## src/rtl/sigmoid_lut_fetcher_if.sv

```systemverilog
// Handshake and ROM bus bundle for the sigmoid LUT fetcher.
// master = environment (producer, ROM, interpolator); slave = the fetcher.
interface sigmoid_lut_fetcher_if #(
  parameter int DATA_WIDTH = 8,
  parameter int ADDR_WIDTH = 5
);
  logic                  in_valid;
  logic                  in_ready;
  logic [DATA_WIDTH-1:0] x;
  logic                  rom_en;
  logic [ADDR_WIDTH-1:0] rom_addr;
  logic [DATA_WIDTH-1:0] rom_data;
  logic                  out_valid;
  logic                  out_ready;
  logic [DATA_WIDTH-1:0] base;
  logic [DATA_WIDTH-1:0] next_data;
  logic [DATA_WIDTH-1:0] change;
  logic [DATA_WIDTH-1:0] remaining;

  modport master (
    output in_valid, x, rom_data, out_ready,
    input  in_ready, rom_en, rom_addr, out_valid,
           base, next_data, change, remaining
  );

  modport slave (
    input  in_valid, x, rom_data, out_ready,
    output in_ready, rom_en, rom_addr, out_valid,
           base, next_data, change, remaining
  );
endinterface

```

## src/rtl/sigmoid_lut_fetcher.sv

```systemverilog
// Splits a signed fixed-point activation into table index and fraction, reads the
// two bracketing sigmoid table entries and presents interpolation operands.
module sigmoid_lut_fetcher #(
  parameter int DATA_WIDTH = 8,
  parameter int FRAC_BITS  = 4,
  parameter int ADDR_WIDTH = 5
) (
  input  logic                 clk,
  input  logic                 rst,
  sigmoid_lut_fetcher_if.slave bus
);

  typedef enum logic [1:0] {IDLE, RD_NEXT, CAPTURE, HOLD} state_t;

  state_t                state_q, state_d;
  logic [ADDR_WIDTH-1:0] idx_q, idx_d;
  logic [FRAC_BITS-1:0]  frac_q, frac_d;
  logic                  in_ready_q, in_ready_d;
  logic                  rom_en_q, rom_en_d;
  logic [ADDR_WIDTH-1:0] rom_addr_q, rom_addr_d;
  logic                  out_valid_q, out_valid_d;
  logic [DATA_WIDTH-1:0] base_q, base_d;
  logic [DATA_WIDTH-1:0] next_q, next_d;
  logic [DATA_WIDTH-1:0] change_q, change_d;
  logic [DATA_WIDTH-1:0] remaining_q, remaining_d;
  logic [ADDR_WIDTH-1:0] idx_in;

  // Adding the half-range bias to the signed integer part is the same as
  // inverting its sign bit, so -128..127 lands on 0..15 without an adder.
  assign idx_in = ADDR_WIDTH'({~bus.x[DATA_WIDTH-1], bus.x[DATA_WIDTH-2:FRAC_BITS]});

  always_comb begin
    // NOTE: every variable gets its hold value first so no path leaves it unassigned (no latches).
    state_d     = state_q;
    idx_d       = idx_q;
    frac_d      = frac_q;
    in_ready_d  = in_ready_q;
    rom_en_d    = rom_en_q;
    rom_addr_d  = rom_addr_q;
    out_valid_d = out_valid_q;
    base_d      = base_q;
    next_d      = next_q;
    change_d    = change_q;
    remaining_d = remaining_q;

    case (state_q)
      IDLE: begin
        if (bus.in_valid && in_ready_q) begin
          idx_d      = idx_in;
          frac_d     = bus.x[FRAC_BITS-1:0];
          in_ready_d = 1'b0;
          rom_en_d   = 1'b1;
          rom_addr_d = idx_in;
          state_d    = RD_NEXT;
        end
      end
      RD_NEXT: begin
        // The top index is 15, so idx+1 = 16 still fits the 17-entry table.
        rom_addr_d = idx_q + ADDR_WIDTH'(1);
        base_d     = bus.rom_data;
        state_d    = CAPTURE;
      end
      CAPTURE: begin
        rom_en_d    = 1'b0;
        next_d      = bus.rom_data;
        change_d    = bus.rom_data - base_q;
        remaining_d = DATA_WIDTH'(frac_q);
        out_valid_d = 1'b1;
        state_d     = HOLD;
      end
      HOLD: begin
        if (bus.out_ready) begin
          out_valid_d = 1'b0;
          in_ready_d  = 1'b1;
          state_d     = IDLE;
        end
      end
      default: state_d = IDLE;
    endcase
  end

  // NOTE: sequential state uses non-blocking assignments so every register samples pre-edge values.
  always_ff @(posedge clk) begin
    if (rst) begin
      state_q     <= IDLE;
      idx_q       <= '0;
      frac_q      <= '0;
      in_ready_q  <= 1'b1;
      rom_en_q    <= 1'b0;
      rom_addr_q  <= '0;
      out_valid_q <= 1'b0;
      base_q      <= '0;
      next_q      <= '0;
      change_q    <= '0;
      remaining_q <= '0;
    end else begin
      state_q     <= state_d;
      idx_q       <= idx_d;
      frac_q      <= frac_d;
      in_ready_q  <= in_ready_d;
      rom_en_q    <= rom_en_d;
      rom_addr_q  <= rom_addr_d;
      out_valid_q <= out_valid_d;
      base_q      <= base_d;
      next_q      <= next_d;
      change_q    <= change_d;
      remaining_q <= remaining_d;
    end
  end

  assign bus.in_ready  = in_ready_q;
  assign bus.rom_en    = rom_en_q;
  assign bus.rom_addr  = rom_addr_q;
  assign bus.out_valid = out_valid_q;
  assign bus.base      = base_q;
  assign bus.next_data = next_q;
  assign bus.change    = change_q;
  assign bus.remaining = remaining_q;

endmodule

```

## src/flat_wrapper.sv

```systemverilog
// flat-port wrapper written by rule: the top's interface ports become plain ports
module sigmoid_lut_fetcher_flat 
#(
  parameter int DATA_WIDTH = 8,
  parameter int FRAC_BITS  = 4,
  parameter int ADDR_WIDTH = 5
)
  (clk, rst, bus_in_valid, bus_x, bus_rom_data, bus_out_ready, bus_in_ready, bus_rom_en, bus_rom_addr, bus_out_valid, bus_base, bus_next_data, bus_change, bus_remaining);
  sigmoid_lut_fetcher_if #(.DATA_WIDTH(DATA_WIDTH), .ADDR_WIDTH(ADDR_WIDTH)) bus_i ();
  input  logic clk;
  input  logic rst;
  input wire logic [$bits(bus_i.in_valid)-1:0] bus_in_valid;
  input wire logic [$bits(bus_i.x)-1:0] bus_x;
  input wire logic [$bits(bus_i.rom_data)-1:0] bus_rom_data;
  input wire logic [$bits(bus_i.out_ready)-1:0] bus_out_ready;
  output wire logic [$bits(bus_i.in_ready)-1:0] bus_in_ready;
  output wire logic [$bits(bus_i.rom_en)-1:0] bus_rom_en;
  output wire logic [$bits(bus_i.rom_addr)-1:0] bus_rom_addr;
  output wire logic [$bits(bus_i.out_valid)-1:0] bus_out_valid;
  output wire logic [$bits(bus_i.base)-1:0] bus_base;
  output wire logic [$bits(bus_i.next_data)-1:0] bus_next_data;
  output wire logic [$bits(bus_i.change)-1:0] bus_change;
  output wire logic [$bits(bus_i.remaining)-1:0] bus_remaining;
  assign bus_i.in_valid = bus_in_valid;
  assign bus_i.x = bus_x;
  assign bus_i.rom_data = bus_rom_data;
  assign bus_i.out_ready = bus_out_ready;
  assign bus_in_ready = bus_i.in_ready;
  assign bus_rom_en = bus_i.rom_en;
  assign bus_rom_addr = bus_i.rom_addr;
  assign bus_out_valid = bus_i.out_valid;
  assign bus_base = bus_i.base;
  assign bus_next_data = bus_i.next_data;
  assign bus_change = bus_i.change;
  assign bus_remaining = bus_i.remaining;
  sigmoid_lut_fetcher #(.DATA_WIDTH(DATA_WIDTH), .FRAC_BITS(FRAC_BITS), .ADDR_WIDTH(ADDR_WIDTH)) u_core (.clk(clk), .rst(rst), .bus(bus_i));
endmodule
```

## config.mk

```make
export PLATFORM = asap7
export DESIGN_NAME = sigmoid_lut_fetcher_flat
export DESIGN_NICKNAME = d
export VERILOG_FILES = /design/src/rtl/sigmoid_lut_fetcher_if.sv /design/src/rtl/sigmoid_lut_fetcher.sv /design/src/flat_wrapper.sv
export SDC_FILE = /design/constraint.sdc
export NUM_CORES = 1
export LEC_CHECK = 0
export BUFFER_PORTS_ARGS = -buffer_cell BUFx4_ASAP7_75t_R
export CAP_MARGIN = 0
export CORE_ASPECT_RATIO = 1.5
export CORE_MARGIN = 2.5
export CORE_UTILIZATION = 50
export CORNER = BC
export DETAILED_ROUTE_END_ITERATION = 8
export GPL_TIMING_DRIVEN = 0
export PLACE_DENSITY = 0.76
export SETUP_SLACK_MARGIN = 20.0
export SLEW_MARGIN = 20
export SYNTH_ARGS = -nofsm -noshare
export SYNTH_HDL_FRONTEND = slang
export SYNTH_SLANG_ARGS = --single-unit
```

## constraint.sdc

```tcl
# times in ps, capacitances in fF
create_clock -name clk -period 240 [get_ports clk]
set_input_delay 48 -clock clk [delete_from_list [all_inputs] [get_ports clk]]
set_output_delay 48 -clock clk [all_outputs]
set_load 2 [all_outputs]
```

==> summary.md, run 1 <==
| Metric | Value |
|---|---|
| Status | `completed` |
| Measured slew at the worst slew-check pin | `57.8 ps` |
| Maxcap violations | `0` |
| Reg clk slew, reported paths | `30 ps` |
| Routed Antenna Nets | `0` |
| Post-CTS Resized | `0` |
| TritonRoute pass-1 iters | `4` |
| Initial Util | `51.8%` |
| Critical path class | `register to register` |
| Worst Slack Setup Final | `48.8 ps` |
| Max Clock Skew | `3.76 ps` |
| Clock buffer depth | `2` |
| Hold path start | `rst` |
| # DRC | `0` |
| Slowest stage delay, CP | `50 ps` |
| Post-CTS setup repair buffer count | `0` |
| Routability cong. | `0.506` |
| Largest net degree at the start of global routing | `14` |
| FP Rows | `36` |
| H-tree depth | `2` |
| CTS sink count | `46` |
| Fin nets | `348` |
| WHS | `22.1 ps` |
| Distinct cells, synth | `28` |
| Post-Layout Cell Count | `400` |
| Avg Inst Size Synth | `0.126 sq um` |
| Post-Syn Area | `33.2 sq um` |
| Worst Setup Start Kind | `register` |
| Via count | `2497` |
| Critical Path RT | `274 ps` |
| Routed WL | `758 um` |
| F_max | `5230 MHz` |
| TritonCTS clock tree | `built` |
| IO Port Bufs | `54` |
| Reg-to-Reg Start | `u_core.bus.base[0]$_SDFFE_PP0P_` |
| Placed Cells | `392` |
| Clock Tree Root | `BUFx2` |
| Fin crit share | `79.7%` |
| Area growth, synth to finish | `25.5%` |
| Routed len/inst | `1.90 um` |
| GR Overflow Total | `0` |
| Die area | `174 sq um` |
| CTS Buf Count | `5` |
| Unrepaired setup endpoints after global routing | `no` |
| Vias in the first global route | `2334` |
| Layout cell share with drive strength beyond 1 | `47.3%` |
| Mapped Cells | `263` |
| Cell chain of the critical path | `NOR2x1 -> FAx1 -> AO21x1 -> AO221x1 -> OA211x2 -> AND4x1 -> OR3x1` |
| Top delay family on crit path | `compound AO/OA/AOI/OAI gates` |
| Vias per inst | `6.24` |
| WP buf/inv | `0` |
| Number of DRC markers in iteration 0 | `50` |
| All-Layer GR Usage | `5.21%` |
| Setup TNS | `0 ps` |
| Post-CTS Hold Buffers | `0` |
| Number of register bits inferred by synthesis | `46` |
| Sequential element share of the synthesized area | `40.4%` |
| Tmin final | `191 ps` |
| Global-route wire length before repair | `1160 um` |
| Ports | `60` |
| Fin. max-slew vios | `0` |
| Slew HR | `81.9%` |
| Worst-path maximum fanout | `4` |
| Die height | `15.0 um` |
| Commonest cells after routing, fill and taps aside | `BUFx4, DFFHQNx1, INVx1` |
| Leading cell type in the layout, fill and taps excluded | `BUFx4` |
| Ys flop type | `DFFHQNx1` |
| Critical path origin | `u_core.bus.base[0]$_SDFFE_PP0P_` |
| N_diodes | `0` |
| Place WS | `26.9 ps` |
| Fill count | `371` |
| Critical path capture point type | `register` |
| DP Wirelength | `599 um` |
| Final-report setup violation count | `0` |
| Leak Pwr | `0.0267 uW` |
| Synthesis warning total | `1` |
| Core box area | `64.0 sq um` |
| Asr flop ratio synth | `0%` |
| Fin. Hold Viols | `0` |
| Hold Path Class | `primary input to register` |
| Clock Latency Late Sink | `41 ps` |
| Die W | `11.7 um` |
| Slowest-stage cell, CP | `DFFHQNx1` |
| CP arrival | `225 ps` |
| Max IR drop VDD | `3.87 mV` |
| Pwr per Cell Area | `19800 mW/mm^2` |
cell type report:
cell class	count	area [sq um]	area share [%]
timing repair buffer	54	5.51	13.2
buffer	20	1.50	3.61
tie	4	0.175	0.420
clock buffer	8	0.714	1.72
inverter	45	1.98	4.76
multi-input combinational	151	16.2	39.0
tap	72	2.10	5.04
sequential	46	13.4	32.2
state kept, by name (all words and copies together) (netlist names):
signal	flops
u_core.state_q	2
u_core.bus.in_ready	1
u_core.bus.out_valid	1
u_core.bus.next_data	8
u_core.frac_q	4
u_core.idx_q	4
u_core.bus.rom_en	1
u_core.bus.rom_addr	5
u_core.bus.change	8
u_core.bus.base	8
u_core.bus.remaining	4
layer usage:
metal | routed length, um | GRT usage [%] | share of wire (%)
M7 | 0 | 0 | 0
M6 | 0 | 0 | 0
M5 | 48 | 2.50 | 6.3
M4 | 80 | 3.02 | 11
M3 | 380 | 10.8 | 50
M2 | 249 | 9.12 | 33
power by group:
| part | leakage, uW | switching [uW] | internal, uW |
|---|---|---|---|
| Sequential | 0.00747 | 24.9 | 347 |
| Combinational | 0.0188 | 131 | 168 |
| Clock | 0.000478 | 94.0 | 58.3 |
Yosys cell counts, drive strengths merged, types with 3 or more instances:
cell	number	area share, %
OA21	8	2.5
XNOR2	8	3.9
XOR2	4	1.9
AND3	3	0.79
AND2	5	1.3
OA211	40	14
INV	45	6.0
NOR2	6	1.6
AO22	3	1.2
AOI21	3	1.1
OR3	17	4.5
NAND2	21	5.5
DFFHQN	46	40
AO21	19	5.0
BUF	20	4.5
final timing paths:
kind	end	slack [ps]	depth (start not counted)
min reg2reg	u_core.bus.rom_addr[4]$_SDFFE_PP0P_	46	3
max reg2reg	u_core.bus.change[6]$_SDFFE_PP0P_	49	7
max	u_core.bus.change[6]$_SDFFE_PP0P_	49	7
min	u_core.state_q[0]$_SDFFE_PP0P_	22	2
through the flow:
| stage | total power (uW) | utilization [%] | instance area [sq um] |
|---|---|---|---|
| finish | 823 | 65.0 | 41.6 |
| global route | 848 | 65.0 | 41.6 |
| CTS | 827 | 65.0 | 41.6 |
| detailed placement | 684 | 63.9 | 40.9 |
| global placement | 683 | 63.9 | 40.9 |
| floorplan | 597 | - | 33.3 |
logic make-up (layout without fill, tap and decap cells):
group | after synthesis | count (layout) | synth area share, %
simple gates | 56 | 56 | 14.9
fa+ha+maj | 3 | 3 | 1.41
xor+xnor | 12 | 12 | 5.80
other cells | 1 | 4 | 0.132
compound gates | 80 | 80 | 26.8
buf+inv | 65 | 127 | 10.5
flops | 46 | 46 | 40.4
worst reg2reg max path, stage delays in order (launching register included):
cell      delay, ps
DFFHQNx1         50
NOR2x1           16
FAx1             25
AO21x1           19
AO221x1          18
OA211x2          22
AND4x1           22
OR3x1            12
(Power assumes the default switching activity.)
==> run 2: changes to the inputs <==
==> constraint.sdc (replaced) <==
# times in ps, capacitances in fF
create_clock -name clk -period 197 [get_ports clk]
set_input_delay 39.4 -clock clk [delete_from_list [all_inputs] [get_ports clk]]
set_output_delay 39.4 -clock clk [all_outputs]
set_load 2 [all_outputs]
==> run 2 against run 1 <==
Compared with the run above:
- critical path depth did not move
- core utilization is 0.73 points higher
- register-to-register slack got worse by 35 ps
- global-route usage grew 0.20 points
- first-iteration DRC count up 2.0%
- largest power group unchanged
- via count is 0.48% lower
==> summary.md, run 2 (same netlist as run 1, synthesis figures left out) <==
| Metric | Value |
|---|---|
| Status | `completed` |
| Clock buffer depth | `2 (unchanged)` |
| Max IR drop VDD | `5.56 mV (+44%)` |
| Cell area after layout | `42.1 sq um (+1.1%)` |
| M4 routed WL | `82 um (+2.5%)` |
| Fin nets | `351 (+0.86%)` |
| Maxcap violations | `0 (unchanged)` |
| Routed Antenna Nets | `0 (unchanged)` |
| Routed WL | `770 um (+1.6%)` |
| Commonest cells after routing, fill and taps aside | `BUFx4, DFFHQNx1, INVx1` |
| Pwr per Cell Area | `24400 mW/mm^2 (+23%)` |
| DR WL M3 | `387 um (+1.8%)` |
| IO Port Bufs | `54 (unchanged)` |
| Clock Latency Late Sink | `41 ps (about the same)` |
| Post-Layout Cell Count | `403 (+0.75%)` |
| Fin crit share | `92.9% (+13 points)` |
| Routed len/inst | `1.91 um (+0.83%)` |
| Core box area | `64.0 sq um (unchanged)` |
| Leak Pwr | `0.0274 uW (+2.5%)` |
| CTS sink count | `46 (unchanged)` |
| Tmin final | `183 ps (-8.16 ps)` |
| Die area | `174 sq um (unchanged)` |
| Fin. Hold Viols | `0 (unchanged)` |
| CP arrival | `217 ps (-9 ps)` |
| TritonRoute pass-1 iters | `3 (-1)` |
| Vias per inst | `6.17 (-1.2%)` |
| Ports | `60 (unchanged)` |
| Number of DRC markers in iteration 0 | `51 (+2.0%)` |
| Area growth, synth to finish | `26.9%` |
| N_diodes | `0 (unchanged)` |
| Global-route wire length before repair | `1200 um (+3.4%)` |
| Layout cell share with drive strength beyond 1 | `48.9% (+1.7 points)` |
| Clock Tree Root | `BUFx2` |
| Wl on M2 | `258 um (+3.6%)` |
| Worst Setup Start Kind | `register` |
| Post-DP Area | `40.9 sq um (about the same)` |
| Fill count | `367 (-1.1%)` |
| Hold Path Class | `primary input to register` |
| Measured slew at the worst slew-check pin | `50.2 ps (-7.63 ps)` |
| Leading cell type in the layout, fill and taps excluded | `BUFx4` |
| # DRC | `0 (unchanged)` |
| Die W | `11.7 um (unchanged)` |
| Final-report setup violation count | `0 (unchanged)` |
| Multi-input gate area | `16.3 sq um (+0.36%)` |
| Slew HR | `84.3% (+2.4 points)` |
| CTS Buf Count | `5 (unchanged)` |
| Worst-path maximum fanout | `2 (-2)` |
| Register area | `13.4 sq um (+0.11%)` |
| Critical path class | `register to register` |
| WHS | `12.3 ps (-9.74 ps)` |
| Critical Path RT | `231 ps (-43 ps)` |
| Reg clk slew, reported paths | `31 ps (about the same)` |
| Largest net degree at the start of global routing | `14 (unchanged)` |
| F_max | `5460 MHz (+4.5%)` |
| Placed Cells | `392 (unchanged)` |
| Die height | `15.0 um (unchanged)` |
| FP Rows | `36 (unchanged)` |
| Routability cong. | `0.509 (+0.51%)` |
| Fin. max-slew vios | `0 (unchanged)` |
| H-tree depth | `2 (unchanged)` |
| GR Overflow Total | `0 (unchanged)` |
| Via count | `2485 (-0.48%)` |
| All-Layer GR Usage | `5.41% (+0.20 points)` |
| DP Wirelength | `610 um (+1.8%)` |
| TritonCTS clock tree | `built` |
| Initial Util | `51.8% (unchanged)` |
| Unrepaired setup endpoints after global routing | `yes` |
| Max Clock Skew | `3.59 ps (-0.174 ps)` |
| Vias in the first global route | `2484 (+6.4%)` |
| Critical path capture point type | `register` |
[run 2: cell type report]
cell class	instances	area share (%)
Clock buffer	8	1.87
Tap cell	72	4.99
Timing Repair Buffer	57	13.7
Sequential cell	46	31.9
Tie cell	4	0.416
Inverter	45	4.78
Multi-Input combinational cell	151	38.7
Buffer	20	3.64
[run 2: worst paths after layout]
kind	from	to	slack [ps]	cells past startpoint
hold / removal	rst	u_core.state_q[0]$_SDFFE_PP0P_	12	2
setup / recovery	u_core.bus.base[0]$_SDFFE_PP0P_	u_core.bus.change[6]$_SDFFE_PP0P_	14	7
hold reg to reg	u_core.bus.change[4]$_SDFFE_PP0P_	u_core.bus.change[4]$_SDFFE_PP0P_	47	2
setup reg to reg	u_core.bus.base[0]$_SDFFE_PP0P_	u_core.bus.change[6]$_SDFFE_PP0P_	14	7
[run 2: metal layers]
| layer | GRT usage, % | vias up | share of wire, % |
|---|---|---|---|
| M1 | - | 1012 | - |
| M2 | 9.57 | 1297 | 34 |
| M3 | 11.5 | 138 | 50 |
| M4 | 2.97 | 38 | 11 |
| M5 | 2.22 | 0 | 5.3 |
| M6 | 0 | 0 | 0 |
| M7 | 0 | - | 0 |
[run 2: power by group]
part / internal [uW] / leakage [uW] / switching (uW)
registers: 423 / 0.00751 / 30.1
logic: 208 / 0.0193 / 163
clock network: 87.6 / 0.000576 / 115
total: 719 / 0.0274 / 308
[run 2: worst max-delay path, stage by stage, from the launching register on]
cell and delay (ps):
DFFHQNx1 45, NOR2x1 15, FAx1 23, AO21x1 18
AO221x1 18, OA211x2 22, AND4x1 22, OR3x1 12
[run 2: through the flow]
stage | util [%] | worst slack [ps] | total power (uW) | setup TNS [ps]
3_5_place_dp | 63.9 | -7.25 | 835 | -7.25
6_report | 65.8 | 14.0 | 1030 | 0
4_1_cts | 65.6 | 13.2 | 1030 | 0
5_1_grt | 65.8 | 7.62 | 1060 | 0
3_3_place_gp | 63.9 | -6.27 | 832 | -6.27
2_1_floorplan | - | 14.5 | 728 | 0
[run 2: timing repair]
| action | in CTS | in global routing |
|---|---|---|
| gates resized for setup | 0 | 4 |
| setup buffers | 3 | 0 |
| endpoints found under the setup margin | 2 | 11 |
| hold buffers | 0 | 0 |
| pin swaps | 3 | 7 |
==> run 3: changes to the inputs <==
--- a/config.mk
+++ b/config.mk
@@ -13,6 +13,7 @@
 export CORNER = BC
 export DETAILED_ROUTE_END_ITERATION = 8
 export GPL_TIMING_DRIVEN = 0
+export MAX_ROUTING_LAYER = M5
 export PLACE_DENSITY = 0.76
 export SETUP_SLACK_MARGIN = 20.0
 export SLEW_MARGIN = 20
==> run 3 against run 2 <==
Compared with the run above:
- worst hold slack improved by 0.27 ps
- clock skew barely moved
- core utilization is the same
- cell area stayed put
- largest power group unchanged
- first-iteration DRC count is 63% higher
- sequential cell count unchanged
- non-clock buffer count stayed put
- die area unchanged
- highest routed layer unchanged
- sequential share of layout area did not move
==> summary.md, run 3 (same netlist as run 1, synthesis figures left out) <==
| Metric | Value |
|---|---|
| Pwr per Cell Area | `24400 mW/mm^2 (-0.14%)` |
| Critical Path RT | `230 ps (about the same)` |
| Reg2Reg Depth | `7 (unchanged)` |
| IO Port Bufs | `54 (unchanged)` |
| Critical path class | `register to register` |
| TritonRoute pass-1 iters | `4 (+1)` |
| Cell area after layout | `42.1 sq um (unchanged)` |
| Routed WL | `769 um (-0.13%)` |
| Clock Latency Late Sink | `41 ps (about the same)` |
| Tmin final | `183 ps (-0.249 ps)` |
| Routed len/inst | `1.91 um (-0.13%)` |
| DP Wirelength | `610 um (unchanged)` |
| Fill count | `367 (unchanged)` |
| Hold depth | `2 (unchanged)` |
| Max IR drop VDD | `5.55 mV (about the same)` |
| Reg-to-reg critical path endpoint | `u_core.bus.change[6]$_SDFFE_PP0P_` |
| Leak Pwr | `0.0274 uW (unchanged)` |
| Clock Tree Root | `BUFx2` |
| Vias in the first global route | `2468 (-0.64%)` |
| Leading cell type in the layout, fill and taps excluded | `BUFx4` |
| TritonCTS clock tree | `built` |
| DR WL M3 | `384 um (-0.78%)` |
| Wl on M2 | `254 um (-1.6%)` |
| CTS sink count | `46 (unchanged)` |
| Placed Cells | `392 (unchanged)` |
| M4 routed WL | `87 um (+6.1%)` |
| WP buf/inv | `0 (unchanged)` |
| Clock buffer depth | `2 (unchanged)` |
| Fin. Hold Viols | `0 (unchanged)` |
| Maxcap violations | `0 (unchanged)` |
| Max Clock Skew | `3.57 ps (-0.0230 ps)` |
| CP arrival | `216 ps (about the same)` |
| Post-CTS Hold Buffers | `0 (unchanged)` |
| Measured slew at the worst slew-check pin | `49.2 ps (-1.01 ps)` |
| Ports | `60 (unchanged)` |
| Commonest cells after routing, fill and taps aside | `BUFx4, DFFHQNx1, INVx1` |
| H-tree depth | `2 (unchanged)` |
| Cell chain of the critical path | `NOR2x1 -> FAx1 -> AO21x1 -> AO221x1 -> OA211x2 -> AND4x1 -> OR3x1` |
| Finished Core Util | `65.8% (unchanged)` |
| Post-Layout Cell Count | `403 (unchanged)` |
| Top layer in use | `M5` |
| Core box area | `64.0 sq um (unchanged)` |
| Worst-path maximum fanout | `2 (unchanged)` |
| Fin nets | `351 (unchanged)` |
| Die W | `11.7 um (unchanged)` |
| N_diodes | `0 (unchanged)` |
| Vias per inst | `6.22 (+0.85%)` |
| F_max | `5470 MHz (+0.14%)` |
| Fin. max-slew vios | `0 (unchanged)` |
| Die height | `15.0 um (unchanged)` |
| Slew HR | `84.6% (+0.31 points)` |
| Routed Antenna Nets | `0 (unchanged)` |
| CTS Buf Count | `5 (unchanged)` |
| GR Overflow Total | `0 (unchanged)` |
| Slowest stage delay, CP | `45 ps (about the same)` |
| Global-route wire length before repair | `1210 um (about the same)` |
| Die area | `174 sq um (unchanged)` |
| Unrepaired setup endpoints after global routing | `yes` |
| Reg clk slew, reported paths | `31 ps (about the same)` |
| Hold path start | `rst` |
| Layout cell share with drive strength beyond 1 | `48.9% (unchanged)` |
| Top delay family on crit path | `compound AO/OA/AOI/OAI gates` |
| Worst Setup Start Kind | `register` |
| FP Rows | `36 (unchanged)` |
| Initial Util | `51.8% (unchanged)` |
| Slowest-stage cell, CP | `DFFHQNx1` |
| WHS Endpoint | `u_core.state_q[0]$_SDFFE_PP0P_` |
| Critical path capture point type | `register` |
| Largest net degree at the start of global routing | `14 (unchanged)` |
| Status | `completed` |
| R2R Setup Slk | `14 ps (about the same)` |
| Final-report setup violation count | `0 (unchanged)` |
| Fin crit share | `92.8% (-0.13 points)` |
| Reg-to-Reg Start | `u_core.bus.base[0]$_SDFFE_PP0P_` |
| Number of DRC markers in iteration 0 | `83 (+63%)` |
| Routability cong. | `0.536 (+5.3%)` |
| # DRC | `0 (unchanged)` |
| Hold Path Class | `primary input to register` |
| All-Layer GR Usage | `7.05% (+1.6 points)` |
| Area growth, synth to finish | `26.9% (unchanged)` |
| Post-DP Area | `40.9 sq um (unchanged)` |
| Via count | `2506 (+0.85%)` |
==> run 3: cell counts in the layout (fill, tap and decap cells not counted) <==
Identical to the previous run, type by type.
==> run 3: power by group <==
part           internal [uW]  switching (uW)
clock                   87.5             114
sequential               423            30.1
combinational            208             163
total                    719             307
==> run 3: metal layers <==
layer / track usage [%] / up-vias
M1: - / 1012
M2: 9.55 / 1327
M3: 11.5 / 128
M4: 3.00 / 39
M5: 2.24 / 0
M6: - / 0
M7: - / -
==> run 3: worst max path at each step <==
stage / from / endpoint / slack, ps / depth (start not counted)
after floorplan: u_core.bus.base[0]$_SDFFE_PP0P_ / u_core.bus.change[6]$_SDFFE_PP0P_ / 14 / 7
after global placement: bus_rom_data[0] / u_core.bus.change[6]$_SDFFE_PP0P_ / -6 / 8
after detailed placement: bus_rom_data[0] / u_core.bus.change[6]$_SDFFE_PP0P_ / -7 / 8
after CTS: u_core.bus.base[0]$_SDFFE_PP0P_ / u_core.bus.change[6]$_SDFFE_PP0P_ / 13 / 7
after global routing: u_core.bus.base[0]$_SDFFE_PP0P_ / u_core.bus.change[6]$_SDFFE_PP0P_ / 8 / 7
final: u_core.bus.base[0]$_SDFFE_PP0P_ / u_core.bus.change[6]$_SDFFE_PP0P_ / 14 / 7
==> run 3: through the flow <==
stage	worst slack, ps	total power (uW)	setup TNS (ps)	hold WS (ps)
4_1_cts	13.2	1030	0	11.6
6_report	14.2	1030	0	12.6
3_5_place_dp	-7.29	835	-7.29	45.7
2_1_floorplan	14.5	728	0	43.9
5_1_grt	7.62	1060	0	11.0
3_3_place_gp	-6.31	832	-6.31	45.5
==> run 3: area by class of cell <==
type | instances | area (sq um) | share of cell area, %
Tie cell | 4 | 0.175 | 0.416
Tap cell | 72 | 2.10 | 4.99
Timing Repair Buffer | 57 | 5.77 | 13.7
Inverter | 45 | 2.01 | 4.78
Buffer | 20 | 1.53 | 3.64
Clock buffer | 8 | 0.787 | 1.87
Multi-Input combinational cell | 151 | 16.3 | 38.7
Sequential cell | 46 | 13.4 | 31.9
==> run 3: repair_timing <==
action / CTS / global route
pin swaps: 3 / 7
setup buffers: 3 / 0
gates resized for setup: 0 / 4
setup endpoints to repair: 2 / 11
cloned: 0 / 0
==> run 3: worst reg2reg max path, stage by stage (launching register included) <==
cell      delay (ps)
DFFHQNx1          45
NOR2x1            15
FAx1              23
AO21x1            18
AO221x1           19
OA211x2           22
AND4x1            22
OR3x1             12
